==> config.mk <==
export PLATFORM = asap7
export DESIGN_NAME = eth_sw_frame_arbiter
export DESIGN_NICKNAME = d
export VERILOG_FILES = /design/src/rtl/eth_sw_pkg.sv /design/src/rtl/eth_rr_pick.sv /design/src/rtl/eth_sw_frame_arbiter.sv
export SDC_FILE = /design/constraint.sdc
export NUM_CORES = 1
export LEC_CHECK = 0
export BUFFER_PORTS_ARGS = -buffer_cell BUFx2_ASAP7_75t_R
export CAP_MARGIN = 20
export CORE_AREA = 3 3 24.2 24.4
export CORNER = TC
export DETAILED_ROUTE_END_ITERATION = 7
export DIE_AREA = 0 0 27.2 27.4
export GPL_ROUTABILITY_DRIVEN = 0
export HOLD_SLACK_MARGIN = 5.0
export PLACE_DENSITY_LB_ADDON = 0.25
export SKIP_CTS_REPAIR_TIMING = 1
export SLEW_MARGIN = 10
export SYNTH_ARGS = -nofsm -noshare
export SYNTH_HDL_FRONTEND = slang
export SYNTH_SLANG_ARGS = --single-unit
==> constraint.sdc <==
# times in ps, capacitances in fF
create_clock -name clock -period 990 [get_ports clock]
set_input_delay 49.5 -clock clock [delete_from_list [all_inputs] [get_ports clock]]
set_output_delay 49.5 -clock clock [all_outputs]
set_load 0.5 [all_outputs]
==> src/rtl/eth_sw_pkg.sv <==
// eth_sw_pkg: shared FSM states and bus widths for the switch frame arbiter
package eth_sw_pkg;
    localparam int IN_W       = 128;
    localparam int SW_W       = 64;
    localparam int TAG_W      = 10;
    localparam int IN_BYTES_W = 4;
    localparam int SW_BYTES_W = 3;
    typedef enum logic [1:0] {IDLE, WAIT, HI, LO} state_t;
endpackage

==> src/rtl/eth_rr_pick.sv <==
// eth_rr_pick: combinational round-robin pick of the first request at or after ptr
// req: request vector; ptr: start index; gnt: one-hot winner; idx: winner index; any: some request set
module eth_rr_pick #(
    parameter int N_REQ = 4,
    localparam int GW = $clog2(N_REQ)
) (
    input  logic [N_REQ-1:0] req,
    input  logic [GW-1:0]    ptr,
    output logic [N_REQ-1:0] gnt,
    output logic [GW-1:0]    idx,
    output logic             any
);
    // Scan from the farthest offset down so the nearest request at or after ptr wins
    always_comb begin
        idx = '0;
        for (int k = N_REQ - 1; k >= 0; k--)
            if (req[(int'(ptr) + k) % N_REQ]) idx = GW'((int'(ptr) + k) % N_REQ);
    end
    assign any = |req;
    assign gnt = any ? N_REQ'(1) << idx : '0;
endmodule

==> src/rtl/eth_sw_frame_arbiter.sv <==
// eth_sw_frame_arbiter: frame-level round-robin arbiter, 128-bit ingress beats onto a 64-bit switch bus
// clock/rst: system clock, synchronous active-high reset
// req_*: per-requester beats (valid, data, bytes-1, sof, eof, tag) with req_ready backpressure
// sw_*: registered 64-bit egress beats (valid, data, bytes-1, sof, eof, tag)
// grant_id/busy: bus owner and frame in progress; err_nosof/err_midsof: protocol error pulses
module eth_sw_frame_arbiter
    import eth_sw_pkg::*;
#(
    parameter int N_REQ = 4,
    localparam int GW = $clog2(N_REQ)
) (
    input  logic                        clock,
    input  logic                        rst,
    input  logic [N_REQ-1:0]            req_valid,
    input  logic [N_REQ*IN_W-1:0]       req_data,
    input  logic [N_REQ*IN_BYTES_W-1:0] req_bytes,
    input  logic [N_REQ-1:0]            req_sof,
    input  logic [N_REQ-1:0]            req_eof,
    input  logic [N_REQ*TAG_W-1:0]      req_block_tag,
    output logic [N_REQ-1:0]            req_ready,
    output logic                        sw_data_valid,
    output logic [SW_W-1:0]             sw_data,
    output logic [SW_BYTES_W-1:0]       sw_data_bytes,
    output logic                        sw_sof,
    output logic                        sw_eof,
    output logic [TAG_W-1:0]            sw_block_tag,
    output logic [GW-1:0]               grant_id,
    output logic                        busy,
    output logic                        err_nosof,
    output logic                        err_midsof
);
    state_t                state, state_nx;
    logic [IN_W-1:0]       hold;
    logic                  hold_eof, hold_first;
    logic [IN_BYTES_W-1:0] hold_bytes;
    logic [TAG_W-1:0]      tag;
    logic [GW-1:0]         rr_ptr, win, sel;
    logic [N_REQ-1:0]      win_oh, elig, drop;
    logic                  win_any, acc, fin;

    eth_rr_pick #(.N_REQ(N_REQ)) u_pick (
        .req (elig),
        .ptr (rr_ptr),
        .gnt (win_oh),
        .idx (win),
        .any (win_any)
    );

    assign elig = req_valid & req_sof;
    assign drop = req_valid & ~req_sof;
    assign sel  = state == IDLE ? win : grant_id;
    // HI is only ever entered on an accepted beat
    assign acc  = state_nx == HI;
    // Frame ends on the upper half when the eof beat carries at most 8 bytes, else on the lower half
    assign fin  = hold_eof && ((state == HI && hold_bytes < IN_BYTES_W'(8)) || state == LO);
    assign busy = state != IDLE;
    assign sw_block_tag = tag;

    always_ff @(posedge clock)
        state <= rst ? IDLE : state_nx;

    always_comb begin
        state_nx  = state;
        req_ready = '0;
        if (!rst) begin
            case (state)
                IDLE: begin
                    req_ready = win_oh | drop;
                    state_nx  = win_any ? HI : IDLE;
                end
                HI: state_nx = fin ? IDLE : LO;
                LO: begin
                    req_ready[grant_id] = !fin;
                    state_nx = fin ? IDLE : req_valid[grant_id] ? HI : WAIT;
                end
                default: begin
                    req_ready[grant_id] = 1'b1;
                    state_nx = req_valid[grant_id] ? HI : WAIT;
                end
            endcase
        end
    end

    always_ff @(posedge clock) begin
        if (rst) begin
            hold          <= '0;
            hold_eof      <= 1'b0;
            hold_first    <= 1'b0;
            hold_bytes    <= '0;
            tag           <= '0;
            rr_ptr        <= '0;
            grant_id      <= '0;
            sw_data_valid <= 1'b0;
            sw_data       <= '0;
            sw_data_bytes <= '0;
            sw_sof        <= 1'b0;
            sw_eof        <= 1'b0;
            err_nosof     <= 1'b0;
            err_midsof    <= 1'b0;
        end else begin
            sw_data_valid <= state == HI || state == LO;
            sw_sof        <= state == HI && hold_first;
            sw_eof        <= fin;
            if (state == HI || state == LO) begin
                sw_data <= state == HI ? hold[IN_W-1:SW_W] : hold[SW_W-1:0];
                // Low three bits give bytes on a short upper half and bytes-8 on a final lower half
                sw_data_bytes <= fin ? hold_bytes[SW_BYTES_W-1:0] : SW_BYTES_W'(7);
            end
            if (acc) begin
                hold       <= req_data[sel*IN_W +: IN_W];
                hold_eof   <= req_eof[sel];
                hold_bytes <= req_bytes[sel*IN_BYTES_W +: IN_BYTES_W];
            end
            if (state == IDLE && win_any) begin
                grant_id <= win;
                tag      <= req_block_tag[win*TAG_W +: TAG_W];
            end
            hold_first <= state == IDLE || (hold_first && state != HI);
            if (fin) rr_ptr <= grant_id == GW'(N_REQ - 1) ? '0 : grant_id + 1'b1;
            err_nosof  <= state == IDLE && |drop;
            err_midsof <= acc && state != IDLE && req_sof[grant_id];
        end
    end
endmodule

==> asap7_excerpts/config.mk <==
# From asap7/config.mk (excerpt)
# The design's config.mk overrides what is set with ?=.
export DONT_USE_CELLS          = *x1p*_ASAP7* *xp*_ASAP7*
export DONT_USE_CELLS          += SDF* ICG*
export PLACE_DENSITY ?= 0.60
export MIN_ROUTING_LAYER       ?= M2
export MIN_CLK_ROUTING_LAYER   ?= M4
export MAX_ROUTING_LAYER       ?= M7
==> asap7_excerpts/tech.lef <==
# From asap7/lef/asap7_tech_1x_201209.lef (excerpt)
LAYER M1
  TYPE ROUTING ;
  DIRECTION VERTICAL ;
  PITCH 0.036 ;
  WIDTH 0.018 ;
END M1
LAYER M2
  TYPE ROUTING ;
  DIRECTION HORIZONTAL ;
  WIDTH 0.018 ;
  PITCH 0.045 0.036 ;
END M2
LAYER M3
  TYPE ROUTING ;
  DIRECTION VERTICAL ;
  PITCH 0.036 ;
  WIDTH 0.018 ;
END M3
LAYER M4
  TYPE ROUTING ;
  DIRECTION HORIZONTAL ;
  PITCH 0.048 ;
  WIDTH 0.024 ;
END M4
LAYER M5
  TYPE ROUTING ;
  DIRECTION VERTICAL ;
  PITCH 0.048 ;
  WIDTH 0.024 ;
END M5
LAYER M6
  TYPE ROUTING ;
  DIRECTION HORIZONTAL ;
  PITCH 0.064 ;
  WIDTH 0.032 ;
END M6
LAYER M7
  TYPE ROUTING ;
  DIRECTION VERTICAL ;
  PITCH 0.064 ;
  WIDTH 0.032 ;
  TYPE ROUTING ;
  DIRECTION VERTICAL ;
END M7
# From asap7/lef/asap7sc7p5t_28_R_1x_220121a.lef (excerpt)
SITE asap7sc7p5t
  CLASS CORE ;
  SIZE 0.054 BY 0.270 ;
END asap7sc7p5t
==> asap7_excerpts/setRC.tcl <==
# From asap7/setRC.tcl (excerpt)
# kohm/um and fF/um, for estimates until the routed wires are extracted.
set_layer_rc -layer M2 -resistance 4.62311E-02 -capacitance 1.84542E-01
set_layer_rc -layer M3 -resistance 3.63251E-02 -capacitance 1.53955E-01
set_layer_rc -layer M4 -resistance 2.03083E-02 -capacitance 1.89434E-01
set_layer_rc -layer M5 -resistance 1.93005E-02 -capacitance 1.71593E-01
set_layer_rc -layer M6 -resistance 1.18619E-02 -capacitance 1.76146E-01
set_layer_rc -layer M7 -resistance 1.25311E-02 -capacitance 1.47030E-01
set_wire_rc -signal -resistance 3.23151E-02 -capacitance 1.73323E-01
set_wire_rc -clock -resistance 5.13971E-02 -capacitance 1.44549E-01
==> asap7_excerpts/cells.lib <==
/* Parts of the Liberty data used for synthesis and timing (excerpt, values as in the source).
   Cells: for some kinds of gate, the type with the most total area after synthesis of run 1. Some
   cells of the worst setup path after synthesis of run 1 are included. Delay tables are given for
   some arcs of that path, cut to the rows and columns near its slews and loads. The other tables
   are samples, cut to their first index points. Units and nominal conditions, the same in each
   file, are given once. Everything else is left out. */
/* asap7/lib/NLDM/asap7sc7p5t_INVBUF_RVT_TT_nldm_220122.lib.gz */
library (asap7sc7p5t_INVBUF_RVT_TT_nldm_211120) {
  delay_model : table_lookup;
  capacitive_load_unit (1,ff);
  leakage_power_unit : "1pW";
  time_unit : "1ps";
  voltage_unit : "1V";
  input_threshold_pct_fall : 50;
  input_threshold_pct_rise : 50;
  nom_temperature : 25;
  nom_voltage : 0.7;
  output_threshold_pct_fall : 50;
  output_threshold_pct_rise : 50;
  slew_lower_threshold_pct_fall : 10;
  slew_lower_threshold_pct_rise : 10;
  slew_upper_threshold_pct_fall : 90;
  slew_upper_threshold_pct_rise : 90;
  operating_conditions (PVT_0P7V_25C) {
    process : 1;
    temperature : 25;
    voltage : 0.7;
  }
  lu_table_template (delay_template_7x7_x1) {
    variable_1 : input_net_transition;
    variable_2 : total_output_net_capacitance;
  }
  cell (BUFx3_ASAP7_75t_R) {
    area : 0.08748;
    pin (Y) {
      direction : output;
      function : "A";
      timing () {
        related_pin : "A";
        timing_sense : positive_unate;
        timing_type : combinational;
        cell_fall (delay_template_7x7_x1) {
          index_1 ("5, 10, 20");
          index_2 ("2.88, 5.76, 11.52");
          values ( \
            "18.8667, 22.6254, 29.2754", \
            "20.5664, 24.3236, 30.9962", \
            "24.2364, 27.9728, 34.4761" \
          );
        }
      }
    }
    pin (A) {
      direction : input;
      capacitance : 0.62959;
      rise_capacitance : 0.62959;
      fall_capacitance : 0.629566;
    }
  }
}
/* asap7/lib/NLDM/asap7sc7p5t_OA_RVT_TT_nldm_211120.lib.gz */
library (asap7sc7p5t_OA_RVT_TT_nldm_211120) {
  lu_table_template (delay_template_7x7_x1) {
    variable_1 : input_net_transition;
    variable_2 : total_output_net_capacitance;
  }
  cell (OA211x2_ASAP7_75t_R) {
    area : 0.11664;
    leakage_power () {
      value : 158.446;
    }
    pin (Y) {
      direction : output;
      function : "(A1 * B * C) + (A2 * B * C)";
      timing () {
        related_pin : "A2";
        timing_sense : positive_unate;
        timing_type : combinational;
        cell_fall (delay_template_7x7_x1) {
          index_1 ("10, 20, 40");
          index_2 ("1.44, 2.88, 5.76");
          values ( \
            "32.887, 36.8456, 43.1907", \
            "35.7935, 39.7477, 46.1009", \
            "42.454, 46.3592, 52.7151" \
          );
        }
      }
    }
    pin (A1) {
      direction : input;
      capacitance : 0.488092;
      rise_capacitance : 0.483123;
      fall_capacitance : 0.488092;
    }
    pin (A2) {
      direction : input;
      capacitance : 0.516908;
      rise_capacitance : 0.516651;
      fall_capacitance : 0.516908;
    }
    pin (B) {
      direction : input;
      capacitance : 0.393812;
      rise_capacitance : 0.393812;
      fall_capacitance : 0.387549;
    }
    pin (C) {
      direction : input;
      capacitance : 0.404454;
      rise_capacitance : 0.404454;
      fall_capacitance : 0.395856;
    }
  }
}
/* asap7/lib/NLDM/asap7sc7p5t_SEQ_RVT_TT_nldm_220123.lib */
library (asap7sc7p5t_SEQ_RVT_TT_nldm_220123) {
  power_lut_template (passive_power_template_7x1) {
    variable_1 : input_transition_time;
  }
  cell (DFFHQNx1_ASAP7_75t_R) {
    area : 0.2916;
    leakage_power () {
      value : 229.737;
    }
    pin (QN) {
      direction : output;
      function : "IQN";
    }
    pin (CLK) {
      direction : input;
      capacitance : 0.474736;
      rise_capacitance : 0.474467;
      fall_capacitance : 0.474736;
      internal_power () {
        when : "(!D * !QN)";
        fall_power (passive_power_template_7x1) {
          index_1 ("5, 10");
          values ( \
            "0.573837, 0.570405" \
          );
        }
      }
    }
    pin (D) {
      direction : input;
      capacitance : 0.558822;
      rise_capacitance : 0.558822;
      fall_capacitance : 0.555706;
    }
    ff (IQN,IQNN) {
      clocked_on : "CLK";
      next_state : "!D";
    }
  }
}
/* asap7/lib/NLDM/asap7sc7p5t_SIMPLE_RVT_TT_nldm_211120.lib.gz */
library (asap7sc7p5t_SIMPLE_RVT_TT_nldm_211120) {
  lu_table_template (delay_template_7x7_x1) {
    variable_1 : input_net_transition;
    variable_2 : total_output_net_capacitance;
  }
  cell (AND3x1_ASAP7_75t_R) {
    area : 0.08748;
    leakage_power () {
      value : 100.76;
    }
    pin (Y) {
      direction : output;
      function : "(A * B * C)";
    }
    pin (A) {
      direction : input;
      capacitance : 0.589755;
      rise_capacitance : 0.589102;
      fall_capacitance : 0.589755;
    }
    pin (B) {
      direction : input;
      capacitance : 0.553015;
      rise_capacitance : 0.553015;
      fall_capacitance : 0.541101;
    }
    pin (C) {
      direction : input;
      capacitance : 0.55229;
      rise_capacitance : 0.55229;
      fall_capacitance : 0.539277;
    }
  }
  cell (AND4x1_ASAP7_75t_R) {
    area : 0.10206;
    pin (Y) {
      direction : output;
      function : "(A * B * C * D)";
      timing () {
        related_pin : "A";
        timing_sense : positive_unate;
        timing_type : combinational;
        cell_rise (delay_template_7x7_x1) {
          index_1 ("20, 40");
          index_2 ("0.72, 1.44");
          values ( \
            "30.1695, 34.3027", \
            "35.3455, 39.5415" \
          );
        }
      }
    }
    pin (A) {
      direction : input;
      capacitance : 0.59462;
      rise_capacitance : 0.593463;
      fall_capacitance : 0.59462;
    }
    pin (B) {
      direction : input;
      capacitance : 0.552521;
      rise_capacitance : 0.552521;
      fall_capacitance : 0.541169;
    }
    pin (C) {
      direction : input;
      capacitance : 0.549304;
      rise_capacitance : 0.549304;
      fall_capacitance : 0.53609;
    }
    pin (D) {
      direction : input;
      capacitance : 0.567779;
      rise_capacitance : 0.567779;
      fall_capacitance : 0.554802;
    }
  }
  cell (NOR3x1_ASAP7_75t_R) {
    area : 0.16038;
    pin (Y) {
      direction : output;
      function : "(!A * !B * !C)";
      timing () {
        related_pin : "A";
        timing_sense : negative_unate;
        timing_type : combinational;
        cell_fall (delay_template_7x7_x1) {
          index_1 ("40, 80");
          index_2 ("0.72, 1.44");
          values ( \
            "17.0193, 21.0426", \
            "22.5826, 27.9896" \
          );
        }
      }
    }
    pin (A) {
      direction : input;
      capacitance : 1.31584;
      rise_capacitance : 1.31584;
      fall_capacitance : 1.31276;
    }
    pin (B) {
      direction : input;
      capacitance : 1.27821;
      rise_capacitance : 1.22697;
      fall_capacitance : 1.27821;
    }
    pin (C) {
      direction : input;
      capacitance : 1.2352;
      rise_capacitance : 1.17855;
      fall_capacitance : 1.2352;
    }
  }
  cell (OR5x1_ASAP7_75t_R) {
    area : 0.11664;
    leakage_power () {
      value : 76.8221;
    }
    pin (Y) {
      direction : output;
      function : "(A) + (B) + (C) + (D) + (E)";
    }
    pin (A) {
      direction : input;
      capacitance : 0.516661;
      rise_capacitance : 0.516661;
      fall_capacitance : 0.515297;
    }
    pin (B) {
      direction : input;
      capacitance : 0.469667;
      rise_capacitance : 0.458156;
      fall_capacitance : 0.469667;
    }
    pin (C) {
      direction : input;
      capacitance : 0.468006;
      rise_capacitance : 0.456165;
      fall_capacitance : 0.468006;
    }
    pin (D) {
      direction : input;
      capacitance : 0.468636;
      rise_capacitance : 0.457041;
      fall_capacitance : 0.468636;
    }
    pin (E) {
      direction : input;
      capacitance : 0.505944;
      rise_capacitance : 0.493509;
      fall_capacitance : 0.505944;
    }
  }
}
; ---- Yosys cells after proc, flatten, opt, wreduce, memory -nomap -nowiden
; Index checks and enable logic that the tools add are counted.
; Widths: inputs -> output; s select.
[word_totals]
out_inout_bits = 89
in_bits = 582
ff_bits = 222
wordCells = 101
[classes]
muxes = 36
n_bitwise = 8
shifts = 4
n_mul = 1
order_cmp = 8
reduce_logical = 20
addsub = 4
eq_ne = 5
[ops]
columns = op, count
row1 = $shiftx 512x10->128, 1
row2 = $mux 64, 1
row3 = $shiftx 40x7->10, 1
row4 = $mux 2, 11
row5 = $shiftx 16x5->4, 1
row6 = $bmux 1 s2, 7
row7 = $and 4x4->4, 3
row8 = $lt 3x4->1 const B, 3
row9 = $pmux 4 s3, 1
row10 = $mux 1, 11
row11 = $logic_and 1x1->1, 9
row12 = $lt 2x3->1 const B, 3
row13 = $eq 2x2->1 const B, 4
row14 = $mux 4, 2
row15 = $reduce_or 4->1, 2
row16 = $pmux 2 s3, 1
row17 = $reduce_or 2->1, 3
row18 = $mul 2x3->5 const B, 1
row19 = $add 2x1->2 const B, 2
row20 = $add 2x2->2 const B, 2
row21 = $lt 4x4->1 const B, 1
row22 = $not 4->4, 1
row23 = $or 4x4->4, 1
row24 = $shl 1x2->4 const A, 1
row25 = 9 further kinds, 13

; ---- Longest topological paths before layout
; Gate-level depths: netlist of run 1.
[logic_depth]
depth_word = 15
mapped_depth = 10
ltp_nobuf = 6

; ---- By module
; Synthesis of run 1 repeated with hierarchy kept, for this count alone.
[hier_totals]
cells_unflattened = 2197
area_unflattened_um2 = 254.144
[modules_own_cells]
columns = module, area_per_inst_um2, cells_each, seq_area_each_um2, instances
row1 = eth_sw_frame_arbiter, 251.082, 2167, 64.735, 1
row2 = eth_rr_pick, 3.062, 30, 0.000, 1

; ---- Worst setup path after synthesis of run 1
; No wires, ideal clock.
[synth_timing]
path_type = reg-to-output
startpoint = register rr_ptr[0]
endpoint = output req_ready[3]
arrival_ps = 300.1
path_slack_ps = 640.4
stages_incl_launch_ff = 10
path_cell_list = DFFHQNx1 > BUFx3 > INVx1 > AND4x1 > OR4x1 > BUFx2 > BUFx2 > BUFx2 > NOR3x1 > OA211x2
[synth_between]
elab_chain_cells = 13
word_cells_on_any_way = 23
[synth_lines]
columns = element, line_no
row1 = "start, declared", eth_sw_frame_arbiter.sv:37  ; logic [GW-1:0] rr_ptr, win, sel;
row2 = "start signal, assigned", eth_sw_frame_arbiter.sv:119  ; if (fin) rr_ptr <= grant_id == GW'(N_REQ - 1) ? '0 : grant_id + 1'b1;
row3 = $add 2x2->2, eth_rr_pick.sv:17  ; if (req[(int'(ptr) + k) % N_REQ]) idx = GW'((int'(ptr) + k) % N_REQ);
row4 = $bmux 1 s2, eth_rr_pick.sv:17
row5 = $mux 1 (implied by the code) (2 in series), eth_rr_pick.sv:17
row6 = $mux 2 (3 in series), eth_rr_pick.sv:17
row7 = $mux 2 *, eth_rr_pick.sv:17
row8 = $shl 1x2->4 *, eth_rr_pick.sv:20  ; assign gnt = any ? N_REQ'(1) << idx : '0;
row9 = $mux 4 *, eth_rr_pick.sv:20
row10 = $or 4x4->4 *, eth_sw_frame_arbiter.sv:68  ; req_ready = win_oh | drop;
row11 = $pmux 4 s3 *, eth_sw_frame_arbiter.sv:66  ; case (state)
row12 = $mux 4 *, eth_sw_frame_arbiter.sv:65  ; if (!rst) begin
row13 = "end, declared", eth_sw_frame_arbiter.sv:20  ; output logic [N_REQ-1:0] req_ready,
; Mark *: on every way between the ends. The rest lies on a longest branch, timed or not. The select of a mux whose other input is x is not followed.

; ---- Worst setup path after layout of run 1
[layout_timing]
startpoint = register state[0]
endpoint = register hold[56]
[layout_between]
elab_chain_cells = 8
word_cells_on_any_way = 13
[layout_lines]
columns = element, line_no
row1 = "start, declared", eth_sw_frame_arbiter.sv:32  ; state_t state, state_nx;
row2 = "start signal, assigned", eth_sw_frame_arbiter.sv:60  ; state <= rst ? IDLE : state_nx;
row3 = "parallel branches: the longest is 8 deep, another holds $shiftx 512x10->128", --
row4 = "end signal, assigned", eth_sw_frame_arbiter.sv:110  ; hold <= req_data[sel*IN_W +: IN_W];
row5 = "end, declared", eth_sw_frame_arbiter.sv:33  ; logic [IN_W-1:0] hold;
; Parallel ways; which one is timed is not known.
; A chain may end at the register's enable or synchronous reset.

; ---- The excerpt's cells in the synthesized netlist of run 1
[synth_cell_usage]
columns = lib_cell, count, total_area_um2
row1 = DFFHQNx1, 222, 64.735
row2 = OA211x2, 361, 42.107
row3 = OR5x1, 266, 31.026
row4 = AND3x1, 276, 24.144
row5 = AND4x1, 135, 13.778
row6 = BUFx3, 12, 1.050
row7 = NOR3x1, 1, 0.160
row8 = types not in the excerpt (24), 940, 75.699
row9 = total, 2213, 252.701

; ---- Worst setup path after synthesis of run 1, arc by arc
; No wires, ideal clock.
[synth_path_start]
path_type = reg-to-output
launch_clk_at_ps = 0.0
[synth_path_arcs]
columns = lib_cell, arc, edge_in_out, input_transition_ps, fanout, output_load_fF, arc_delay_ps
row1 = DFFHQNx1, CLK->QN, rise->fall, 0.0, 1, 0.63, 43.0
row2 = BUFx3, A->Y, fall->fall, 18.0, 9, 6.77, 28.4
row3 = INVx1, A->Y, fall->rise, 19.7, 4, 2.67, 20.2
row4 = AND4x1, A->Y, rise->rise, 27.4, 1, 0.54, 31.1
row5 = OR4x1, B->Y, rise->rise, 13.4, 3, 1.60, 20.5
row6 = BUFx2, A->Y, rise->rise, 17.6, 10, 5.34, 29.9
row7 = BUFx2, A->Y, rise->rise, 27.2, 10, 6.11, 34.2
row8 = BUFx2, A->Y, rise->rise, 30.6, 10, 10.02, 43.0
row9 = NOR3x1, A->Y, rise->fall, 47.5, 1, 0.52, 16.8
row10 = OA211x2, A2->Y, fall->fall, 19.0, 1, 0.50, 32.9
[synth_path_end]
arrival_ps = 300.1
required_time_ps = 940.5
path_slack_ps = 640.4

==> results of run 1 <==
cell usage after synthesis (2+ instances only):
master | number | share of area
BUFx3 | 12 | 0.0042
OA21x2 | 6 | 0.0024
AND2x2 | 78 | 0.027
INVx1 | 163 | 0.028
AO221x1 | 4 | 0.0023
AND4x1 | 135 | 0.055
BUFx2 | 317 | 0.091
OA211x2 | 361 | 0.17
AOI211x1 | 11 | 0.0076
AO22x2 | 2 | 0.0012
AO21x1 | 160 | 0.055
AO32x1 | 6 | 0.0028
AOI21x1 | 23 | 0.011
OR5x1 | 266 | 0.12
AOI221x1 | 3 | 0.0024
DFFHQNx1 | 222 | 0.26
OR2x2 | 2 | 0.00069
OR3x1 | 2 | 0.00069
OAI21x1 | 74 | 0.034
NAND2x1 | 75 | 0.026
AND3x1 | 276 | 0.096
OAI22x1 | 2 | 0.0012
NOR2x1 | 3 | 0.0010
BUFx6f | 3 | 0.0017
per-layer routing:
layer  up-vias  global-route usage  part of all wire
M2       13400               0.288              0.26
M4         566               0.115              0.23
M7           -             0.00119            0.0012
M6           4                   0           0.00020
M1        9488                   -                 -
M3        3327               0.244              0.40
M5          18              0.0962              0.11
power by group:
part | total (mW) | switching (mW) | internal [mW]
Combinational | 0.835 | 0.429 | 0.406
Sequential | 0.441 | 0.0489 | 0.392
Clock | 0.263 | 0.106 | 0.158
logic make-up (layout without fill, tap and decap cells):
group,Yosys count,count (layout),share of synthesized area
AND/OR/NAND/NOR,840,840,0.330
AO/OA/AOI/OAI,653,653,0.287
buffers and inverters,498,980,0.127
flip-flops,222,222,0.256
worst reg2reg max path, stage by stage (launching register included):
cell and delay [ps]:
DFFHQNx3 149, INVx1 83, AND2x2 45, AO221x2 67, BUFx10 73, BUFx24 105
OR5x1 144, AND4x1 24
worst max-delay path by stage:
| stage | depth (start not counted) | to | slack [ps] |
|---|---|---|---|
| 2_1_floorplan | 9 | req_ready[3] | 640 |
| 3_3_place_gp | 8 | hold[20] | 410 |
| 3_5_place_dp | 6 | hold[56] | 401 |
| 4_1_cts | 6 | hold[56] | 397 |
| 5_1_grt | 10 | hold[80] | 290 |
| 6_report | 7 | hold[56] | 297 |
state kept, by name, indices dropped and copies added (netlist names):
signal and flops:
err_midsof 1, err_nosof 1, grant_id 2, hold 128
hold_bytes 4, hold_eof 1, hold_first 1, rr_ptr 2
state 2, sw_block_tag 10, sw_data 64, sw_data_bytes 3
sw_data_valid 1, sw_eof 1, sw_sof 1
per-stage QoR:
| step | instance area [um^2] | instances | utilization | worst slack, ps |
|---|---|---|---|---|
| 6_report | 304 | 2851 | 0.681 | 297 |
| 3_3_place_gp | 285 | 2732 | 0.638 | 410 |
| 2_1_floorplan | 253 | 2213 | - | 640 |
| 4_1_cts | 293 | 2786 | 0.657 | 397 |
| 5_1_grt | 304 | 2851 | 0.681 | 290 |
| 3_5_place_dp | 285 | 2732 | 0.638 | 401 |
layout make-up:
class                           count  share of cell area
Clock buffer                       53              0.0274
Clock inverter                      1            0.000240
Inverter                          165              0.0241
Multi-Input combinational cell   1493               0.514
Sequential cell                   222               0.213
Tap cell                          156              0.0150
Timing Repair Buffer              761               0.206
placed cells by master (no fill, tap or decap), types with 2 or more instances in the layout:
cell        n
AO221x1     3
NAND2x1    75
AND4x1    135
BUFx3      15
OR5x1     266
OAI22x1     2
AOI21x1    23
AO21x1    158
AND2x2     78
AOI211x1   11
AO32x1      6
AO21x2      2
OAI21x1    74
BUFx4f     10
BUFx16f     5
BUFx6f      8
INVx2       2
BUFx4       3
OR3x1       2
BUFx24     14
OA211x2   361
AND3x1    276
NOR2x1      3
DFFHQNx1  220
AO22x2      2
AOI221x1    3
OR2x2       2
INVx4       2
BUFx10     10
BUFx8      26
OA21x2      6
INVx1     161
BUFx2     723
==> key figures, run 1 <==
STA
  – Min Hold Slack: 14.7 ps
  – Fin crit period: 693 ps
  – Post-Route Skew: 7.61 ps
  – Hold Vio Cnt, Final: 0
  – Fmax: 1440 MHz
  – Final Max Slew Viols: 0
  – Unrepaired setup endpoints after global routing: no
  – Final setup violating endpoints: 0
  – Setup TNS: 0 ps
  – Final period util: 0.700
  – Slew @ Worst Pin: 275 ps
  – Max_slew headroom: 0.141

Drt
  – Via Count: 26,800
  – Final ANT Viol Nets: 0
  – M2 Routed Length: 2610 um
  – Initial drt markers: 1,138
  – Residual DRC: 0
  – DR pass1 iterations: 4
  – M4 routed WL: 2370 um
  – Routed wl M3: 4040 um
  – Routed length per placed instance: 3.55 um
  – Vias per cell: 9.41
  – Detailed Route WL: 10,100 um

Synthesis
  – Synthesized flop and latch total: 222
  – Cells after synthesis: 2,213
  – Mapped Area: 253 um^2
  – Synth warnings: 1
  – Ys async rst share: 0
  – Main synth FF type: DFFHQNx1
  – Synthesized area per cell: 0.114 um^2
  – Post-Syn Nets: 2,795
  – Sequential fraction of the synthesis area: 0.256
  – Count of cell types in the netlist: 31

Setup path
  – FF-to-FF Start: state[0]
  – Setup slack, reg-to-reg: 297 ps
  – Worst-path maximum fanout: 90
  – CP Cell Sequence: INVx1 > AND2x2 > AO221x2 > BUFx10 > BUFx24 > OR5x1 > AND4x1
  – Family with the most delay on the worst path: buffers and inverters
  – Critical Path AT: 796 ps
  – CP Launch Type: flip-flop
  – Setup crit end kind: flip-flop
  – R2R depth: 7
  – WS Path Type: reg -> reg
  – CP Data Required Time: 1093 ps
  – R2R Path End: hold[56]
  – Slowest-stage cell, CP: DFFHQNx3
  – Worst path max stage delay: 149 ps
  – WP buf/inv: 3
  – CP startpoint: state[0]

Placement
  – DP HPWL: 7120 um
  – Port-buffer cells: 670

Global routing
  – Total GRT Usage: 0.149
  – Overflow after GRT: 0
  – Largest net degree at the start of global routing: 214
  – First-pass GRT wire length: 14,000 um
  – Number of global-route vias before repair: 22,700

Clocking
  – Sinks on Clock Net: 222
  – CTS H-tree depth: 1
  – Root Buffer: BUFx4
  – CTS tree: built
  – CTS buffer count: 29
  – Clock Latency Late Sink: 107 ps
  – Clock transition at path regs: 16 ps
  – Clk buf depth: 3

Floorplan
  – Standard-cell rows: 78
  – Initial Util: 0.567
  – Die Span X: 27.2 um
  – # IOs: 671
  – Placeable Area: 446 um^2
  – Die Area: 745 um^2
  – Die Ht: 27.4 um

Min path
  – Hold path cells: 6
  – Min-Delay Endpoint: sw_block_tag[7]
  – Hold path start: req_block_tag[27]
  – Hold crit path type: in -> reg

Outcome
  – Status: completed

Cells and area
  – Diodes inserted: 0
  – Share of cells above drive strength 1: 0.473
  – Footprint of the multi-input gates: 156 um^2
  – Nets: 3,254
  – Area grow syn2layout: 20.2%
  – FF/Latch Area: 64.8 um^2
  – Fill count: 2,355

Power
  – Power per cell area: 5070 mW/mm^2
  – Total chip power: 1.54 mW
  – Max VDD drop: 2.60 mV
  – Leakage: 260 nW

Job
  – Max-cap violations: 0
(Power assumes the default switching activity.)
==> run 2: changes to the inputs <==
ABC_AREA = 1   (was unset)
CORE_AREA = 3 3 26.1 26.3   (was 3 3 24.2 24.4)
DIE_AREA = 0 0 29.1 29.3   (was 0 0 27.2 27.4)
clock period = 580 ps   (was 990 ps; I/O delays follow)
==> run 2 against run 1 <==
Combinational power increased by 72%. The flow now finishes with violations (setup timing). Via count decreased by 11%. Final cell count grew 24%.
==> key figures, run 2 <==
Clocking
  – Clock Latency Late Sink: 84 ps (-23 ps)
  – CTS H-tree depth: 1 (unchanged)
  – Clock transition at path regs: 20 ps (+3 ps)
  – Sinks on Clock Net: 222 (unchanged)
  – Root Buffer: BUFx8
  – CTS tree: built
  – CTS buffer count: 15 (-48%)
  – Clk buf depth: 3 (unchanged)

Placement
  – Setup slack at placement: 78.6 ps (-322 ps)
  – Port-buffer cells: 670 (unchanged)
  – DP HPWL: 6800 um (-4.6%)
  – Placed inst area: 298 um^2 (+4.7%)

STA
  – Worst Slack Setup Final: -10.6 ps (-308 ps)
  – Fmax: 1690 MHz (+17%)
  – Slew @ Worst Pin: 260 ps (-15.2 ps)
  – Hold Vio Cnt, Final: 0 (unchanged)
  – Min Hold Slack: 2.94 ps (-11.7 ps)
  – Final setup violating endpoints: 5 (+5)
  – Final Max Slew Viols: 0 (unchanged)
  – Fin crit period: 591 ps (-102 ps)
  – Max_slew headroom: 0.189 (+0.0477)
  – Post-Route Skew: 7.31 ps (-0.301 ps)
  – Final period util: 1.02 (+0.319)

Synthesis
  – Top post-synthesis cells by area: NAND2x1, DFFHQNx1, AOI21x1
  – Most common cell in the synthesized netlist: NAND2x1
  – Yosys top cell area share: 0.260 (+0.00360)
  – Cells after synthesis: 2,262 (+2.2%)
  – Synth warnings: 1 (unchanged)
  – Count of cell types in the netlist: 26 (-16%)
  – Synthesized flop and latch total: 222 (unchanged)
  – Ys async rst share: 0 (unchanged)
  – Synthesized area per cell: 0.112 um^2 (-2.3%)
  – Most frequent cells after synthesis: NAND2x1, AOI21x1, INVx1
  – Leading area contributor after synthesis: NAND2x1
  – Post-Syn Nets: 2,844 (+1.8%)
  – Mapped Area: 252 um^2 (-0.18%)
  – Sequential fraction of the synthesis area: 0.257 (+0.000474)
  – Main synth FF type: DFFHQNx1

Cells and area
  – Fin area: 345 um^2 (+14%)
  – Reg with most FFs: hold
  – Share of cells above drive strength 1: 0.418 (-0.0549)
  – Most frequent cells in the layout: BUFx2, NAND2x1, AOI21x1
  – Commonest non-fill, non-tap cell in the layout: BUFx2
  – Diodes inserted: 0 (unchanged)
  – Nets: 3,939 (+21%)
  – Area grow syn2layout: 36.7%
  – Largest register FFs: 128 (unchanged)

Power
  – Total chip power: 2.47 mW (+60%)
  – Max VDD drop: 2.64 mV (+1.5%)
  – Power per cell area: 7150 mW/mm^2 (+41%)
  – Leakage: 292 nW (+12%)

Setup path
  – CP Data Required Time: 656 ps (-438 ps)
  – Worst path max stage delay: 104 ps (-44 ps)
  – WS Path Type: reg -> reg
  – Slowest-stage cell, CP: DFFHQNx1
  – Worst-path maximum fanout: 84 (-6.7%)
  – Setup crit end kind: flip-flop
  – WP buf/inv: 7 (+4)
  – Critical Path AT: 666 ps (-130 ps)
  – CP Cell Sequence: AOI21x1 > INVx1 > NAND2x1 > NOR2x1 > INVx1 > AO21x1 > INVx1 > AOI21x1 > OAI21x1 > BUFx24 > NAND2x1 > NAND2x1 > BUFx2 > NAND2x1 > BUFx2 > AOI21x1 > BUFx2
  – Family with the most delay on the worst path: buffers and inverters
  – CP dominant cell by count: NAND2x1
  – CP Launch Type: flip-flop

Drt
  – Vias per cell: 6.75 (-28%)
  – DR pass1 iterations: 4 (unchanged)
  – Routed length per placed instance: 2.48 um (-30%)
  – Via Count: 23,900 (-11%)
  – Initial drt markers: 394 (-65%)
  – Detailed Route WL: 8770 um (-13%)
  – Final ANT Viol Nets: 0 (unchanged)
  – Residual DRC: 0 (unchanged)

Global routing
  – First-pass GRT wire length: 11,900 um (-16%)
  – Overflow after GRT: 0 (unchanged)
  – Total GRT Usage: 0.111 (-0.0378)
  – Number of global-route vias before repair: 20,100 (-12%)
  – Largest net degree at the start of global routing: 127 (-41%)

Floorplan
  – Die Span X: 29.1 um (+7.0%)
  – Initial Util: 0.477 (-0.0902)
  – # IOs: 671 (unchanged)
  – Die Ht: 29.3 um (+6.9%)
  – Placeable Area: 529 um^2 (+19%)
  – Standard-cell rows: 85 (+9.0%)
  – Die Area: 853 um^2 (+14%)

Job
  – Max-cap violations: 0 (unchanged)

Outcome
  – Status: finished, violations left
  – Failing checks: setup timing

Min path
  – Hold crit path type: in -> reg
## run 2: final cells by class
class | count | area [um^2]
fill | 2775 | 184
multi-input combinational | 1606 | 161
timing repair buffer | 1264 | 95.6
sequential | 222 | 64.7
inverter | 248 | 11.1
clock buffer | 23 | 6.25
tap | 170 | 4.96
clock inverter | 2 | 0.700
## run 2: final timing paths
path,slack [ps],depth (start not counted),to,startpoint
hold reg to reg,61,2,sw_sof,hold_first
setup reg to reg,-11,17,hold[89],rr_ptr[0]
hold / removal,3,6,hold[44],req_data[428]
setup / recovery,-11,17,hold[89],rr_ptr[0]
## run 2: cell families (layout without fill, tap and decap cells)
kind of cell / after synthesis / after routing / synth area share
AND/OR/NAND/NOR: 807 / 807 / 0.280
XOR/XNOR: 2 / 2 / 0.00127
flip-flops: 222 / 222 / 0.257
buffers and inverters: 434 / 1537 / 0.103
AO/OA/AOI/OAI: 797 / 797 / 0.359
## run 2: through the flow
stage,utilization,TNS [ps],std cells
6_report,0.652,-16.8,3535
5_1_grt,0.652,-71.4,3535
4_1_cts,0.576,0,2998
3_5_place_dp,0.563,0,2973
3_3_place_gp,0.563,0,2973
2_1_floorplan,-,0,2262
## run 2: power by group
| part | switching [mW] | leakage, nW | internal (mW) | total (mW) |
|---|---|---|---|---|
| clock network | 0.173 | 10.2 | 0.232 | 0.405 |
| logic | 0.824 | 232 | 0.615 | 1.44 |
| registers | 0.0363 | 49.8 | 0.586 | 0.622 |
| total | 1.03 | 292 | 1.43 | 2.47 |
## run 2: routing by layer
metal,part of all wire,wire (um),global-route usage
M4,0.17,1520,0.0886
M6,0,0,0
M3,0.41,3570,0.181
M7,0,0,0
M2,0.31,2750,0.214
M5,0.11,930,0.0718
## run 2: worst register-to-register path: cells and delay by family, from the launching register on
family          cells  stage delay, ps
compound gates      5             119
buf+inv             7             159
flops               1             104
simple gates        5             202
==> run 3: changes to the inputs <==
GPL_TIMING_DRIVEN = 0   (was unset)
SKIP_CTS_REPAIR_TIMING = unset   (was 1)
==> run 3 against run 2 <==
The flow now finishes without violations. Combinational power rose by 6%. Die area unchanged. Sequential power barely moved. Critical path depth is 3 higher. Cell area grew 2.0%. Critical path type unchanged. Critical endpoint is now hold[108].
==> key figures, run 3 (same netlist as run 2, synthesis figures left out) <==
Outcome
  – Status: completed

STA
  – Final Max Slew Viols: 0 (unchanged)
  – Setup TNS: 0 ps (+16.8 ps)
  – Worst Slack Setup Final: 52.1 ps (+62.7 ps)
  – Fmax: 1890 MHz (+12%)
  – Max_slew headroom: 0.738 (+0.549)
  – Final setup violating endpoints: 0 (-5)
  – Post-Route Skew: 6.95 ps (-0.363 ps)
  – Unrepaired setup endpoints after global routing: no
  – Hold Vio Cnt, Final: 0 (unchanged)
  – Slew @ Worst Pin: 83.9 ps (-176 ps)
  – Final period util: 0.910 (-0.108)
  – Fin crit period: 528 ps (-62.7 ps)

Placement
  – Port-buffer cells: 667 (-0.45%)
  – Setup slack at placement: 97.2 ps (+18.6 ps)
  – DP HPWL: 8140 um (+20%)

Cells and area
  – Fill count: 2,775 (unchanged)
  – Share of cells above drive strength 1: 0.441 (+0.0227)
  – Reg with most FFs: hold
  – Nets: 4,081 (+3.6%)
  – Most frequent cells in the layout: BUFx2, NAND2x1, AOI21x1
  – Commonest non-fill, non-tap cell in the layout: BUFx2
  – Largest register FFs: 128 (unchanged)
  – Area grow syn2layout: 39.5%
  – Diodes inserted: 0 (unchanged)

Setup path
  – CP dominant cell by count: NAND2x1
  – WS Path Type: reg -> reg
  – Family with the most delay on the worst path: buffers and inverters
  – CP Launch Type: flip-flop
  – Slowest-stage cell, CP: DFFHQNx1
  – WP buf/inv: 9 (+2)
  – Worst-path maximum fanout: 10 (-88%)
  – CP Data Required Time: 648 ps (-7 ps)
  – CP Cell Sequence: BUFx6f > AOI21x1 > INVx2 > NAND2x1 > NOR2x1 > INVx1 > NAND2x1 > INVx1 > NAND2x1 > OAI21x1 > AOI21x1 > BUFx3 > BUFx2 > AOI21x1 > NAND2x1 > BUFx2 > NAND2x1 > BUFx2 > AOI21x1 > BUFx2
  – WP depth: 20 (+3)
  – Setup slack, reg-to-reg: 52 ps (+63 ps)
  – Worst path max stage delay: 66 ps (-38 ps)
  – R2R depth: 20 (+3)
  – Setup crit end kind: flip-flop
  – Critical Path AT: 596 ps (-70 ps)

Drt
  – Residual DRC: 0 (unchanged)
  – Routed wl M3: 4300 um (+21%)
  – Routed length per placed instance: 2.72 um (+9.8%)
  – Vias per cell: 6.94 (+2.7%)
  – Final ANT Viol Nets: 0 (unchanged)
  – DR pass1 iterations: 4 (unchanged)
  – M2 Routed Length: 3240 um (+18%)
  – Via Count: 25,500 (+6.8%)
  – M4 routed WL: 1610 um (+5.7%)
  – Detailed Route WL: 10,000 um (+14%)
  – Initial drt markers: 407 (+3.3%)

Global routing
  – Number of global-route vias before repair: 24,000 (+20%)
  – First-pass GRT wire length: 14,300 um (+20%)
  – Overflow after GRT: 0 (unchanged)
  – Largest net degree at the start of global routing: 25 (-80%)
  – Total GRT Usage: 0.136 (+0.0246)

Min path
  – Hold path cells: 6 (unchanged)
  – Hold crit path type: in -> reg

Floorplan
  – Die Area: 853 um^2 (unchanged)
  – Die Ht: 29.3 um (unchanged)
  – Placeable Area: 529 um^2 (unchanged)
  – Initial Util: 0.477 (unchanged)
  – Die Span X: 29.1 um (unchanged)
  – Standard-cell rows: 85 (unchanged)
  – # IOs: 671 (unchanged)

Job
  – Max-cap violations: 0 (unchanged)

Clocking
  – Root Buffer: BUFx8
  – CTS buffer count: 14 (-1)
  – Sinks on Clock Net: 222 (unchanged)
  – Post-CTS Resized: 0
  – Clock transition at path regs: 18 ps (-2 ps)
  – CTS H-tree depth: 1 (unchanged)
  – CTS tree: built
  – Clock Latency Late Sink: 82 ps (about the same)
  – Clk buf depth: 3 (unchanged)

Power
  – Power per cell area: 7060 mW/mm^2 (-1.2%)
  – Leakage: 298 nW (+2.2%)
  – Max VDD drop: 3.01 mV (+14%)
## run 3: changes by cell type in the layout (fill, tap and decap cells not counted), moves of 2 or more
cell | previous run | this run
BUFx2 | 1206 | 1354
INVx4 | 3 | 1
BUFx6f | 12 | 8
BUFx3 | 37 | 43
BUFx4f | 1 | 7
BUFx10 | 11 | 1
BUFx24 | 5 | 0
INVx1 | 242 | 244
BUFx5 | 0 | 2
## run 3: where the power goes
part / total [mW] / switching, mW / internal (mW)
Combinational: 1.52 / 0.885 / 0.633
Clock: 0.348 / 0.163 / 0.185
Sequential: 0.619 / 0.0335 / 0.586
Total: 2.48 / 1.08 / 1.40
## run 3: cell type report
class,count,area [um^2],area share
Multi-Input combinational cell,1606,161,0.459
Timing Repair Buffer,1221,89.0,0.253
Sequential cell,222,64.7,0.184
Buffer,186,15.0,0.0427
Inverter,248,11.0,0.0312
Clock buffer,23,5.22,0.0148
Tap cell,170,4.96,0.0141
Clock inverter,1,0.350,0.000995
## run 3: metal layers
metal	part of all wire	global-route usage
M4	0.16	0.0803
M6	0	0
M7	0	0
M2	0.32	0.266
M3	0.43	0.255
M5	0.086	0.0657
## run 3: worst reg2reg max path, stage delays in order, from the launching register on
cell,delay (ps)
DFFHQNx1,66
BUFx6f,33
AOI21x1,18
INVx2,14
NAND2x1,11
NOR2x1,15
INVx1,15
NAND2x1,19
INVx1,13
NAND2x1,15
OAI21x1,21
AOI21x1,46
BUFx3,52
BUFx2,59
AOI21x1,24
NAND2x1,16
BUFx2,20
NAND2x1,8
BUFx2,20
AOI21x1,12
BUFx2,20
## run 3: path summary, 6_finish.rpt
kind | end | from
max | hold[108] | rr_ptr[0]
min | hold[26] | req_data[410]
max reg2reg | hold[108] | rr_ptr[0]
min reg2reg | sw_sof | hold_first
## run 3: through the flow
| step | std cells | hold slack, ps | utilization | cell area (um^2) | power (mW) |
|---|---|---|---|---|---|
| floorplan | 2262 | 36.8 | - | 252 | 1.59 |
| global placement | 3099 | 55.6 | 0.578 | 306 | 1.86 |
| detailed placement | 3099 | 55.9 | 0.578 | 306 | 1.87 |
| CTS | 3676 | 5.16 | 0.665 | 352 | 2.47 |
| global route | 3677 | 5.00 | 0.665 | 352 | 2.56 |
| finish | 3677 | 5.90 | 0.665 | 352 | 2.48 |
## run 3: what timing repair did
action / 4_1_cts / 5_1_grt
hold endpoints to repair: 143 / 1
setup buffers: 0 / 0
hold buffers: 553 / 1
